===== config.mk =====
export PLATFORM = asap7
export DESIGN_NAME = mux_n_1_stream
export DESIGN_NICKNAME = d
export VERILOG_FILES = /design/src/rtl/mux_n_1_stream.sv
export SDC_FILE = /design/constraint.sdc
export NUM_CORES = 1
export LEC_CHECK = 0
export BUFFER_PORTS_ARGS = -buffer_cell BUFx2_ASAP7_75t_R
export CORE_MARGIN = 1
export CORE_UTILIZATION = 61
export CORNER = WC
export CTS_CLUSTER_DIAMETER = 8
export DETAILED_ROUTE_END_ITERATION = 10
export PLACE_DENSITY = 0.86
export SLEW_MARGIN = 30
export SYNTH_ARGS = -nofsm -noshare
export SYNTH_HDL_FRONTEND = slang
export SYNTH_SLANG_ARGS = --single-unit

===== constraint.sdc =====
# times in ps, capacitances in fF
create_clock -name clk -period 1350 [get_ports clk]
set_input_delay 0 -clock clk [delete_from_list [all_inputs] [get_ports clk]]
set_output_delay 0 -clock clk [all_outputs]
set_load 5 [all_outputs]

===== src/rtl/mux_n_1_stream.sv =====
// N:1 stream multiplexer with valid/ready handshakes, explicit-select or
// round-robin arbitration, and a single registered output stage.
module mux_n_1_stream #(
  parameter int N_CH  = 3,
  parameter int WIDTH = 8,
  parameter int SEL_W = $clog2(N_CH)
) (
  input  logic                  clk,
  input  logic                  rst_n,
  input  logic                  mode,
  input  logic [SEL_W-1:0]      sel,
  input  logic [N_CH-1:0]       in_valid,
  input  logic [N_CH*WIDTH-1:0] in_data,
  output logic [N_CH-1:0]       in_ready,
  output logic                  out_valid,
  output logic [WIDTH-1:0]      out_data,
  output logic [SEL_W-1:0]      out_ch,
  input  logic                  out_ready
);

  logic [N_CH-1:0]  grant;
  logic             gvalid;
  logic [SEL_W-1:0] gidx;
  logic [WIDTH-1:0] gdata;
  logic             can_load;
  logic             xfer;
  int unsigned      idx;

  logic             out_valid_q, out_valid_d;
  logic [WIDTH-1:0] out_data_q,  out_data_d;
  logic [SEL_W-1:0] out_ch_q,    out_ch_d;
  logic [SEL_W-1:0] rr_ptr_q,    rr_ptr_d;

  // Select mode matches sel against every index, so out-of-range sel grants nothing.
  always_comb begin
    grant  = '0;
    gvalid = 1'b0;
    gidx   = '0;
    gdata  = '0;
    idx    = 0;
    if (!mode) begin
      for (int unsigned i = 0; i < N_CH; i++) begin
        if (sel == SEL_W'(i) && in_valid[i]) begin
          grant[i] = 1'b1;
          gvalid   = 1'b1;
          gidx     = SEL_W'(i);
          gdata    = in_data[i*WIDTH +: WIDTH];
        end
      end
    end else begin
      for (int unsigned k = 0; k < N_CH; k++) begin
        idx = 32'(rr_ptr_q) + k;
        if (idx >= N_CH) idx = idx - N_CH;
        if (!gvalid && in_valid[idx]) begin
          grant[idx] = 1'b1;
          gvalid     = 1'b1;
          gidx       = SEL_W'(idx);
          gdata      = in_data[idx*WIDTH +: WIDTH];
        end
      end
    end
  end

  assign can_load = !out_valid_q || out_ready;
  assign xfer     = gvalid && can_load && rst_n;
  assign in_ready = rst_n ? (grant & {N_CH{can_load}}) : '0;

  always_comb begin
    out_valid_d = out_valid_q;
    out_data_d  = out_data_q;
    out_ch_d    = out_ch_q;
    rr_ptr_d    = rr_ptr_q;
    if (xfer) begin
      out_valid_d = 1'b1;
      out_data_d  = gdata;
      out_ch_d    = gidx;
      if (mode) rr_ptr_d = (gidx == SEL_W'(N_CH-1)) ? '0 : gidx + 1'b1;
    end else if (out_ready) begin
      out_valid_d = 1'b0;
    end
  end

  always_ff @(posedge clk or negedge rst_n) begin
    if (!rst_n) begin
      out_valid_q <= 1'b0;
      out_data_q  <= '0;
      out_ch_q    <= '0;
      rr_ptr_q    <= '0;
    end else begin
      out_valid_q <= out_valid_d;
      out_data_q  <= out_data_d;
      out_ch_q    <= out_ch_d;
      rr_ptr_q    <= rr_ptr_d;
    end
  end

  assign out_valid = out_valid_q;
  assign out_data  = out_data_q;
  assign out_ch    = out_ch_q;

endmodule


==> load_flow_metrics.sql, run 1 <==
INSERT INTO impl_metrics (metric_group, metric, value, unit) VALUES
('run_status', 'status', 'complete, no violations', ''),
('floorplan', 'floorplan.rows', '25', ''),
('timing', 'setup_viol', '0', ''),
('grt', 'grt_overflow_total', '0', ''),
('final_layout', 'fin_util', '70.39', '%'),
('route', 'route.detailed.wl_per_inst', '1.909', 'µm'),
('worst_setup_path', 'critical_path.most_common_cell', 'BUFx2_ASAP7_75t_R', ''),
('floorplan', 'core_region_area', '46.29', 'µm²'),
('route', 'detail_route.vias_per_cell', '7.647', ''),
('final_layout', 'post_route_cells_drive_above_1_share', '39.87', '%'),
('synthesis', 'post-synth-top-area-cell', 'DFFASRHQNx1_ASAP7_75t_R', ''),
('worst_setup_path', 'crit_chain', 'BUFx2 -> INVx1 -> BUFx2 -> OR4x1 -> AND3x1 -> OAI21x1 -> AO211x2 -> AND3x1 -> BUFx2', ''),
('floorplan', 'die-height', '8.901', 'µm'),
('floorplan', 'overall_die_area', '79.23', 'µm²'),
('grt', 'grtUsageTotal', '10.49', '%'),
('cts', 'insertion_delay', '63', 'ps'),
('timing', 'unrepaired_setup_endpoints_after_global_routing', 'no', ''),
('route', 'ant_nets', '0', ''),
('worst_setup_path', 'crit_family', 'buffers and inverters', ''),
('worst_setup_path', 'reg2reg_to', 'out_data[1]$_DFFE_PN0P_', ''),
('power', 'pwr_density_cell', '2090', 'nW/µm²'),
('power', 'total_leakage_power', '0.3107', 'µW'),
('synthesis', 'synth.lib_cells_used.distinct', '34', ''),
('timing', 'achievable-frequency', '1.371', 'GHz'),
('cts', 'post-cts-setup-buffer-count', '0', ''),
('timing', 'final-hold-violation-count', '0', ''),
('worst_setup_path', 'crit_fanout', '31', ''),
('route', 'drt_iter0_drc', '81', ''),
('worst_setup_path', 'arrival', '730', 'ps'),
('floorplan', 'die_w', '8.901', 'µm'),
('synthesis', 'synth.top_cells.by_count', 'AO21x1_ASAP7_75t_R, INVx1_ASAP7_75t_R, NAND2x1_ASAP7_75t_R', ''),
('cts', 'cts_htree_levels', '1', ''),
('floorplan', 'ioPinCount', '47', ''),
('synthesis', 'sequential_fraction_of_the_synthesis_area', '16.96', '%'),
('timing', 'slew_headroom', '38.11', '%'),
('placed_design', 'gp_routability_congestion', '0.5054', ''),
('worst_setup_path', 'cp-endpoint', 'in_ready[0]', ''),
('cts', 'cts_root_buf', 'BUFx2_ASAP7_75t_R', ''),
('worst_setup_path', 'r2r.worst_path.cells', '8', ''),
('placed_design', 'io_buffer_count', '46', ''),
('cts', 'tritoncts.num_buffers', '3', ''),
('synthesis', 'synthCells', '255', ''),
('final_layout', 'area_growth_syn_to_layout', '12.14', '%'),
('worst_setup_path', 'path_depth', '9', ''),
('route', 'drc', '0', ''),
('hold_path', 'worst_hold_path_type', 'input pin to async pin', ''),
('synthesis', 'synth_ff_type', 'DFFASRHQNx1_ASAP7_75t_R', ''),
('synthesis', 'async_reset_ff_share', '100.0', '%'),
('power', 'post-layout-total-power', '68.10', 'µW'),
('synthesis', 'yosysMostFrequentCell', 'AO21x1_ASAP7_75t_R', ''),
('final_layout', 'nFillCells', '271', ''),
('cts', 'ctsLongestPathBuffers', '2', ''),
('cts', 'post_cts_sizing', '0', ''),
('route', 'route.m4.wl', '117', 'µm'),
('job', 'drv.max_cap_violation_count', '0', ''),
('worst_setup_path', 'startpoint_of_the_worst_register_to_register_path', 'rr_ptr_q[1]$_DFFE_PN0P_', ''),
('route', 'drt-total-wl', '670', 'µm'),
('grt', 'pin_count_of_the_biggest_net_entering_global_routing', '37', ''),
('route', 'num_vias', '2684', ''),
('grt', 'grt_pass1_wl', '1.059', 'mm'),
('final_layout', 'antenna_cells', '0', ''),
('synthesis', 'post_synth_main_area_contributors', 'DFFASRHQNx1_ASAP7_75t_R, AO21x1_ASAP7_75t_R, OA211x2_ASAP7_75t_R, AO221x1_ASAP7_75t_R, NAND2x1_ASAP7_75t_R', ''),
('worst_setup_path', 'critical_path_top_delay_cell', 'INVx1_ASAP7_75t_R', ''),
('worst_setup_path', 'critical_path_required', '1350', 'ps'),
('timing', 'layout_min_cycle_time', '729.6', 'ps'),
('timing', 'final-max-slew-violation-count', '0', ''),
('route', 'first_pass_iters', '4', ''),
('placed_design', 'detailedPlacementHpwl', '512', 'µm'),
('route', 'wl_m3', '311', 'µm'),
('synthesis', 'avgSynthCellArea', '0.1140', 'µm²'),
('synthesis', 'post_synth_instance_area', '29.06', 'µm²');
[timing repair]
item	4_1_cts	5_1_grt
hold endpoints to repair	14	0
hold buffers	6	0
endpoints found under the setup margin	0	0
[metal layers]
layer,track usage (%),share of wire (%),vias to the layer above
M1,-,-,1025
M4,3.488,17,39
M3,20.37,46,255
M7,0,0,-
M2,24.01,31,1365
M6,0,0,0
M5,2.990,4.8,0
[per-stage QoR]
step / instances / worst slack (ps) / cell area [µm²]
finish: 351 / 620.4 / 32.59
floorplan: 267 / 901.2 / 29.58
global route: 351 / 602.6 / 32.59
CTS: 351 / 629.6 / 32.59
detailed placement: 341 / 705.8 / 31.86
global placement: 341 / 712.9 / 31.86
[where the power goes]
part / internal [µW] / switching (µW)
Clock: 2.33 / 2.83
Combinational: 22.6 / 26.7
Sequential: 11.7 / 1.68
[worst min path at each step]
stage / end / slack [ps] / cells past startpoint
floorplan: out_ch[0]$_DFFE_PN0P_ / -28 / 0
global placement: out_data[1]$_DFFE_PN0P_ / 16 / 1
detailed placement: out_data[6]$_DFFE_PN0P_ / 16 / 1
CTS: out_data[0]$_DFFE_PN0P_ / 11 / 4
global route: out_data[1]$_DFFE_PN0P_ / 11 / 4
finish: out_data[0]$_DFFE_PN0P_ / 12 / 4
[kinds of logic after synthesis]
kind of cell | after synthesis | synth area share, %
AND/OR/NAND/NOR | 86 | 27.09
buffers and inverters | 48 | 13.15
other | 1 | 0.1505
XOR/XNOR | 1 | 0.5519
AO/OA/AOI/OAI | 106 | 42.10
flip-flops | 13 | 16.96
[cell type report]
| cell class | count | area (µm²) | area share (%) |
|---|---|---|---|
| tap | 50 | 1.458 | 4.474 |
| tie | 13 | 0.5686 | 1.745 |
| multi-input combinational | 193 | 20.27 | 62.19 |
| inverter | 23 | 1.064 | 3.266 |
| clock buffer | 4 | 0.2916 | 0.8949 |
| sequential | 13 | 4.928 | 15.12 |
| timing repair buffer | 55 | 4.010 | 12.30 |
[layout by cell type (no fill, tap or decap), types with 4 or more instances in the layout]
master	n
NAND2x1_ASAP7_75t_R	19
DFFASRHQNx1_ASAP7_75t_R	13
AOI21x1_ASAP7_75t_R	4
AO221x1_ASAP7_75t_R	12
OA211x2_ASAP7_75t_R	17
INVx1_ASAP7_75t_R	19
OAI21x1_ASAP7_75t_R	4
TIEHIx1_ASAP7_75t_R	13
OR2x2_ASAP7_75t_R	12
AND3x1_ASAP7_75t_R	16
AO21x1_ASAP7_75t_R	36
BUFx2_ASAP7_75t_R	59
NOR2x1_ASAP7_75t_R	4
AND4x1_ASAP7_75t_R	5
OR3x1_ASAP7_75t_R	8
OA21x2_ASAP7_75t_R	7
AOI211x1_ASAP7_75t_R	7
AND2x2_ASAP7_75t_R	15
AO32x1_ASAP7_75t_R	12
INVx2_ASAP7_75t_R	4
[flip-flops by register name, indices dropped and copies added, names as in the netlist]
register,flops
rr_ptr_q,2
out_valid,1
out_data,8
out_ch,2
[worst register-to-register path, stage by stage, from the launching register on]
cell and delay (ps):
DFFASRHQNx1_ASAP7_75t_R 85, BUFx2_ASAP7_75t_R 94, INVx1_ASAP7_75t_R 102, BUFx2_ASAP7_75t_R 87, OR4x1_ASAP7_75t_R 66, AND3x1_ASAP7_75t_R 29, OAI21x1_ASAP7_75t_R 61, AOI211x1_ASAP7_75t_R 56
OAI22x1_ASAP7_75t_R 32
No activity file was read; power rests on OpenSTA's default activity.
==> inputs of run 2 (changes only) <==
--- a/config.mk
+++ b/config.mk
@@ -7,11 +7,11 @@
 export LEC_CHECK = 0
 export BUFFER_PORTS_ARGS = -buffer_cell BUFx2_ASAP7_75t_R
 export CORE_MARGIN = 1
-export CORE_UTILIZATION = 61
+export CORE_UTILIZATION = 57
 export CORNER = WC
 export CTS_CLUSTER_DIAMETER = 8
 export DETAILED_ROUTE_END_ITERATION = 10
-export PLACE_DENSITY = 0.86
+export PLACE_DENSITY = 0.81
 export SLEW_MARGIN = 30
 export SYNTH_ARGS = -nofsm -noshare
 export SYNTH_HDL_FRONTEND = slang
==> constraint.sdc (replaced) <==
# times in ps, capacitances in fF
create_clock -name clk -period 680 [get_ports clk]
set_input_delay 0 -clock clk [delete_from_list [all_inputs] [get_ports clk]]
set_output_delay 0 -clock clk [all_outputs]
set_load 5 [all_outputs]
==> load_flow_metrics.sql, run 2 (same netlist as run 1, synthesis figures left out) <==
INSERT INTO impl_metrics (metric_group, metric, value, unit) VALUES
('run_status', 'status', 'complete, no violations', ''),
('floorplan', 'floorplan.rows', '26', ''),
('timing', 'timing.setup.tns', '0', 'ps'),
('power', 'switching_share', '46.03', '%'),
('power', 'ir_worst_vdd', '1.347', 'mV'),
('route', 'wirelength_m2', '241', 'µm'),
('worst_setup_path', 'critical_path_required', '680', 'ps'),
('timing', 'final-hold-violation-count', '0', ''),
('hold_path', 'worst_hold_path_type', 'input pin to async pin', ''),
('cts', 'cts.clk_slew.worst_paths', '41', 'ps'),
('route', 'first_pass_iters', '3', ''),
('worst_setup_path', 'crit_chain', 'BUFx3 -> OR2x2 -> OR3x1 -> AND3x1 -> OAI21x1 -> AO211x2 -> AND3x1 -> BUFx2', ''),
('worst_setup_path', 'crit_path_start_kind', 'register', ''),
('grt', 'via_count_of_the_first_global_routing_pass', '2391', ''),
('worst_setup_path', 'critical_path_top_delay_cell', 'DFFASRHQNx1_ASAP7_75t_R', ''),
('worst_setup_path', 'critical_path.most_common_cell', 'AND3x1_ASAP7_75t_R', ''),
('cts', 'hold_buffers', '6', ''),
('power', 'p_int', '72.54', 'µW'),
('final_layout', 'post_route_cells_drive_above_1_share', '39.87', '%'),
('route', 'wl_m3', '320', 'µm'),
('timing', 'worst-slew-pin-transition', '144.3', 'ps'),
('timing', 'setup_viol', '0', ''),
('worst_setup_path', 'startpoint_of_the_worst_register_to_register_path', 'rr_ptr_q[0]$_DFFE_PN0P_', ''),
('cts', 'cts_root_buf', 'BUFx2_ASAP7_75t_R', ''),
('final_layout', 'most_frequent_cells_in_the_layout', 'BUFx2_ASAP7_75t_R, AO21x1_ASAP7_75t_R, NAND2x1_ASAP7_75t_R, INVx1_ASAP7_75t_R, OA211x2_ASAP7_75t_R', ''),
('grt', 'grt_overflow_total', '0', ''),
('worst_setup_path', 'setup.worst_path.class', 'register to primary output', ''),
('timing', 'slew_headroom', '54.91', '%'),
('final_layout', 'nets', '335', ''),
('route', 'detail_route.vias_per_cell', '7.688', ''),
('worst_setup_path', 'reg2reg_to', 'out_data[3]$_DFFE_PN0P_', ''),
('grt', 'grtUsageTotal', '9.754', '%'),
('cts', 'cts_num_sinks', '13', ''),
('cts', 'cts_htree_levels', '1', ''),
('worst_setup_path', 'crit_path_end_kind', 'primary output', ''),
('floorplan', 'initial_core_util', '58.52', '%'),
('final_layout', 'layout_commonest_cell', 'BUFx2_ASAP7_75t_R', ''),
('grt', 'pin_count_of_the_biggest_net_entering_global_routing', '37', ''),
('power', 'clockPowerShare', '7.9', '%'),
('route', 'route.detailed.wl_per_inst', '1.915', 'µm'),
('final_layout', 'fin_util', '65.80', '%'),
('worst_setup_path', 'arrival', '580', 'ps'),
('final_layout', 'largest_register_ff_count', '8', ''),
('power', 'pwr_density_cell', '4131', 'nW/µm²'),
('timing', 'final-max-slew-violation-count', '0', ''),
('route', 'ant_nets', '0', ''),
('worst_setup_path', 'max_stage_delay', '106', 'ps'),
('placed_design', 'gp_routability_congestion', '0.4956', ''),
('cts', 'cts_tree', 'done', ''),
('floorplan', 'ioPinCount', '47', ''),
('job', 'drv.max_cap_violation_count', '0', ''),
('power', 'combinationalPowerShare', '72.6', '%'),
('floorplan', 'core_region_area', '49.66', 'µm²'),
('final_layout', 'area_growth_syn_to_layout', '12.44', '%'),
('final_layout', 'antenna_cells', '0', ''),
('power', 'total_leakage_power', '0.3119', 'µW'),
('route', 'drc', '0', ''),
('worst_setup_path', 'register_to_register_setup_slack', '185', 'ps'),
('grt', 'grt_pass1_wl', '1.086', 'mm'),
('power', 'pwr-share-seq', '19.6', '%'),
('placed_design', 'detailedPlacementHpwl', '517.3', 'µm'),
('timing', 'achievable-frequency', '1.725', 'GHz'),
('timing', 'hold_ws', '9.593', 'ps'),
('placed_design', 'pre_cts_slack', '181.5', 'ps'),
('route', 'num_vias', '2714', ''),
('route', 'route.m4.wl', '90', 'µm'),
('cts', 'ctsLongestPathBuffers', '2', ''),
('worst_setup_path', 'r2r.worst_path.cells', '7', ''),
('power', 'power.net_switching', '62.12', 'µW'),
('route', 'drt_iter0_drc', '94', ''),
('worst_setup_path', 'crit_fanout', '36', ''),
('floorplan', 'die_w', '9.139', 'µm'),
('timing', 'unrepaired_setup_endpoints_after_global_routing', 'no', ''),
('floorplan', 'overall_die_area', '83.52', 'µm²'),
('cts', 'post-cts-setup-buffer-count', '0', ''),
('timing', 'layout_min_cycle_time', '579.7', 'ps'),
('placed_design', 'io_buffer_count', '46', ''),
('timing', 'layout_setup_ws', '100.3', 'ps'),
('cts', 'insertion_delay', '62', 'ps'),
('cts', 'tritoncts.num_buffers', '3', ''),
('cts', 'post_cts_sizing', '0', ''),
('timing', 'skew', '5.664', 'ps'),
('floorplan', 'die-height', '9.139', 'µm'),
('timing', 'min_period_over_period', '85.25', '%'),
('route', 'drt-total-wl', '676', 'µm');
-- run 2: changes by cell type in the layout (fill, tap and decap cells not counted) --
cell,delta
BUFx2_ASAP7_75t_R,-2
BUFx3_ASAP7_75t_R,+2
-- run 2: cell type report --
cell class / count / area [µm²]
multi-input combinational: 193 / 20.27
fill: 296 / 16.99
sequential: 13 / 4.928
timing repair buffer: 55 / 4.039
tap: 52 / 1.516
inverter: 23 / 1.064
tie: 13 / 0.5686
clock buffer: 4 / 0.2916
-- run 2: through the flow --
stage	instances	instance area [µm²]	power (µW)
2_1_floorplan	267	29.58	119.1
3_3_place_gp	343	31.94	122.6
3_5_place_dp	343	31.94	123.3
4_1_cts	353	32.67	134.2
5_1_grt	353	32.67	139.6
6_report	353	32.67	135.0
-- run 2: worst max-delay path by stage --
stage                       startpoint                       to  slack [ps]  cells after the start
4_1_cts        rr_ptr_q[0]$_DFFE_PN0P_              in_ready[0]         104                      8
5_1_grt        rr_ptr_q[0]$_DFFE_PN0P_              in_ready[0]          87                      8
2_1_floorplan  rr_ptr_q[1]$_DFFE_PN0P_  out_data[7]$_DFFE_PN0P_         231                      8
3_3_place_gp   rr_ptr_q[0]$_DFFE_PN0P_              in_ready[0]         187                      8
6_report       rr_ptr_q[0]$_DFFE_PN0P_              in_ready[0]         100                      8
3_5_place_dp   rr_ptr_q[0]$_DFFE_PN0P_              in_ready[0]         182                      8
-- run 2: layer usage --
metal	up-vias	global-route usage, %	share of wire, %
M1	1025	-	-
M2	1408	22.77	36
M3	251	18.80	47
M4	30	2.826	13
M5	0	2.853	3.4
M6	0	0	0
M7	-	0	0
-- run 2: power by group through the flow --
stage	logic, µW	registers, µW	clock network (µW)
after CTS	97.1	26.5	10.6
final	97.9	26.4	10.6
after global placement	95.7	26.9	0
after floorplan	92.2	26.9	0
after detailed placement	96.4	26.9	0
after global routing	102	26.8	11.2
-- run 2: critical path: cells and delay by family (launching register included) --
kind,cells,cell delay (ps)
AND/OR/NAND/NOR,4,168
flip-flops,1,106
AO/OA/AOI/OAI,2,119
buffers and inverters,2,120
==> inputs of run 3 (changes only) <==
--- a/config.mk
+++ b/config.mk
@@ -6,13 +6,14 @@
 export NUM_CORES = 1
 export LEC_CHECK = 0
 export BUFFER_PORTS_ARGS = -buffer_cell BUFx2_ASAP7_75t_R
-export CORE_MARGIN = 1
+export CORE_MARGIN = 0.5
 export CORE_UTILIZATION = 57
 export CORNER = WC
 export CTS_CLUSTER_DIAMETER = 8
 export DETAILED_ROUTE_END_ITERATION = 10
 export PLACE_DENSITY = 0.81
-export SLEW_MARGIN = 30
+export RECOVER_POWER = 25
+export SLEW_MARGIN = 25
 export SYNTH_ARGS = -nofsm -noshare
 export SYNTH_HDL_FRONTEND = slang
 export SYNTH_SLANG_ARGS = --single-unit
==> load_flow_metrics.sql, run 3 (same netlist as run 1, synthesis figures left out) <==
INSERT INTO impl_metrics (metric_group, metric, value, unit) VALUES
('run_status', 'status', 'complete, no violations', ''),
('timing', 'timing.setup.tns', '0', 'ps'),
('power', 'ir_worst_vdd', '0.9493', 'mV'),
('floorplan', 'die-height', '8.139', 'µm'),
('cts', 'insertion_delay', '63', 'ps'),
('floorplan', 'overall_die_area', '66.24', 'µm²'),
('grt', 'pin_count_of_the_biggest_net_entering_global_routing', '37', ''),
('final_layout', 'layout.cell_area.non_filler', '32.73', 'µm²'),
('floorplan', 'initial_core_util', '58.52', '%'),
('power', 'pwr_density_cell', '4148', 'nW/µm²'),
('timing', 'slew_headroom', '54.14', '%'),
('cts', 'cts.clk_slew.worst_paths', '41', 'ps'),
('worst_setup_path', 'crit_chain', 'INVx1 -> OR4x1 -> AND3x1 -> OAI21x1 -> AO211x2 -> AND3x1 -> BUFx2', ''),
('final_layout', 'antenna_cells', '0', ''),
('worst_setup_path', 'max_stage_delay', '138', 'ps'),
('final_layout', 'area_growth_syn_to_layout', '12.64', '%'),
('placed_design', 'placement.cell_area', '32.00', 'µm²'),
('cts', 'tritoncts.num_buffers', '3', ''),
('route', 'drt-total-wl', '682', 'µm'),
('timing', 'achievable-frequency', '1.699', 'GHz'),
('route', 'route.detailed.wl_per_inst', '1.927', 'µm'),
('final_layout', 'layout_commonest_cell', 'BUFx2_ASAP7_75t_R', ''),
('floorplan', 'core_region_area', '49.66', 'µm²'),
('worst_setup_path', 'crit_fanout', '11', ''),
('timing', 'setup_viol', '0', ''),
('worst_setup_path', 'arrival', '589', 'ps'),
('worst_setup_path', 'critical_path_top_delay_cell', 'DFFASRHQNx1_ASAP7_75t_R', ''),
('placed_design', 'io_buffer_count', '46', ''),
('cts', 'ctsLongestPathBuffers', '2', ''),
('floorplan', 'ioPinCount', '47', ''),
('placed_design', 'detailedPlacementHpwl', '507.3', 'µm'),
('cts', 'cts_num_sinks', '13', ''),
('route', 'drt_iter0_drc', '124', ''),
('grt', 'grt_overflow_total', '0', ''),
('floorplan', 'floorplan.rows', '26', ''),
('worst_setup_path', 'crit_path_end_kind', 'primary output', ''),
('worst_setup_path', 'crit_path_start_kind', 'register', ''),
('cts', 'post-cts-setup-buffer-count', '0', ''),
('job', 'drv.max_cap_violation_count', '0', ''),
('route', 'ant_nets', '0', ''),
('floorplan', 'die_w', '8.139', 'µm'),
('route', 'detail_route.vias_per_cell', '7.672', ''),
('final_layout', 'post_route_cells_drive_above_1_share', '40.07', '%'),
('grt', 'grtUsageTotal', '13.03', '%'),
('grt', 'grt_pass1_wl', '1.116', 'mm'),
('hold_path', 'worst_hold_path_type', 'input pin to register', ''),
('power', 'post-layout-total-power', '135.8', 'µW'),
('final_layout', 'nets', '336', ''),
('cts', 'cts_root_buf', 'BUFx2_ASAP7_75t_R', ''),
('timing', 'hold_ws', '8.037', 'ps'),
('power', 'total_leakage_power', '0.3124', 'µW'),
('grt', 'via_count_of_the_first_global_routing_pass', '2463', ''),
('cts', 'cts_htree_levels', '1', ''),
('cts', 'cts_tree', 'done', ''),
('timing', 'final-max-slew-violation-count', '0', ''),
('placed_design', 'gp_routability_congestion', '0.5294', ''),
('timing', 'worst-slew-pin-transition', '146.7', 'ps'),
('route', 'first_pass_iters', '4', ''),
('route', 'drc', '0', ''),
('timing', 'unrepaired_setup_endpoints_after_global_routing', 'no', ''),
('timing', 'final-hold-violation-count', '0', ''),
('timing', 'min_period_over_period', '86.56', '%'),
('final_layout', 'most_frequent_cells_in_the_layout', 'BUFx2_ASAP7_75t_R, AO21x1_ASAP7_75t_R, NAND2x1_ASAP7_75t_R, INVx1_ASAP7_75t_R, OA211x2_ASAP7_75t_R', ''),
('worst_setup_path', 'critical_path_required', '680', 'ps'),
('final_layout', 'largest_register_ff_count', '8', ''),
('worst_setup_path', 'critical_path.most_common_cell', 'AND3x1_ASAP7_75t_R', ''),
('timing', 'skew', '4.096', 'ps'),
('timing', 'layout_min_cycle_time', '588.6', 'ps'),
('worst_setup_path', 'setup.worst_path.class', 'register to primary output', ''),
('route', 'num_vias', '2716', '');
-- run 3: cell count changes in the layout (fill, tap and decap cells not counted), sizes merged --
cell  previous run  this run
BUF             59        60
-- run 3: path summary, 6_finish.rpt --
path                                         start                 endpoint  slack [ps]  cells past startpoint
max                        rr_ptr_q[1]$_DFFE_PN0P_              in_ready[0]          91                      7
min                                    in_data[17]  out_data[1]$_DFFE_PN0P_           8                      4
max reg2reg                rr_ptr_q[1]$_DFFE_PN0P_  out_data[5]$_DFFE_PN0P_         153                      7
min reg2reg                out_data[7]$_DFFE_PN0P_  out_data[7]$_DFFE_PN0P_          84                      1
max in group asynchronous                    rst_n  rr_ptr_q[0]$_DFFE_PN0P_         637                      4
min in group asynchronous                    rst_n  out_data[1]$_DFFE_PN0P_          10                      4
-- run 3: power by group --
| part | internal [µW] | switching, µW | total [µW] |
|---|---|---|---|
| sequential | 23.1 | 4.22 | 27.4 |
| combinational | 44.9 | 52.2 | 97.3 |
| clock | 4.65 | 6.42 | 11.1 |
-- run 3: layout make-up --
cell class              count  area, µm²
repair buffers             56      4.097
fillers                   305      16.93
multi-input cells         193      20.27
flip-flops and latches     13      4.928
clock buffers               4     0.2916
tie cells                  13     0.5686
well taps                  52      1.516
inverters                  23      1.064
-- run 3: metrics by stage --
stage	cells	utilization (%)	setup WS, ps
5_1_grt	354	65.91	69.21
6_report	354	65.91	91.36
3_5_place_dp	344	64.45	164.7
4_1_cts	354	65.91	92.07
3_3_place_gp	344	64.45	175.1
2_1_floorplan	267	-	231.2
-- run 3: worst max-delay path, delay by kind of cell (launching register included) --
family	cells	cell delay [ps]
buffers and inverters	2	130
and+or+nand+nor	3	136
DFF	1	138
AOI/OAI and AO/OA	2	119
-- run 3: repair_timing --
action,in CTS,in global routing
hold buffers,6,0
resized for setup,0,0
endpoints found under the hold margin,14,0
-- run 3: layer usage --
layer  GRT usage [%]  part of all wire, %  up-vias  wire length, µm
M1                 -                    -     1027                -
M2             31.41                   32     1363              217
M3             26.16                   49      296              336
M4             3.108                   17       30              115
M5             2.342                  1.8        0               12
M6                 0                    0        0                0
M7                 0                    0        -                0
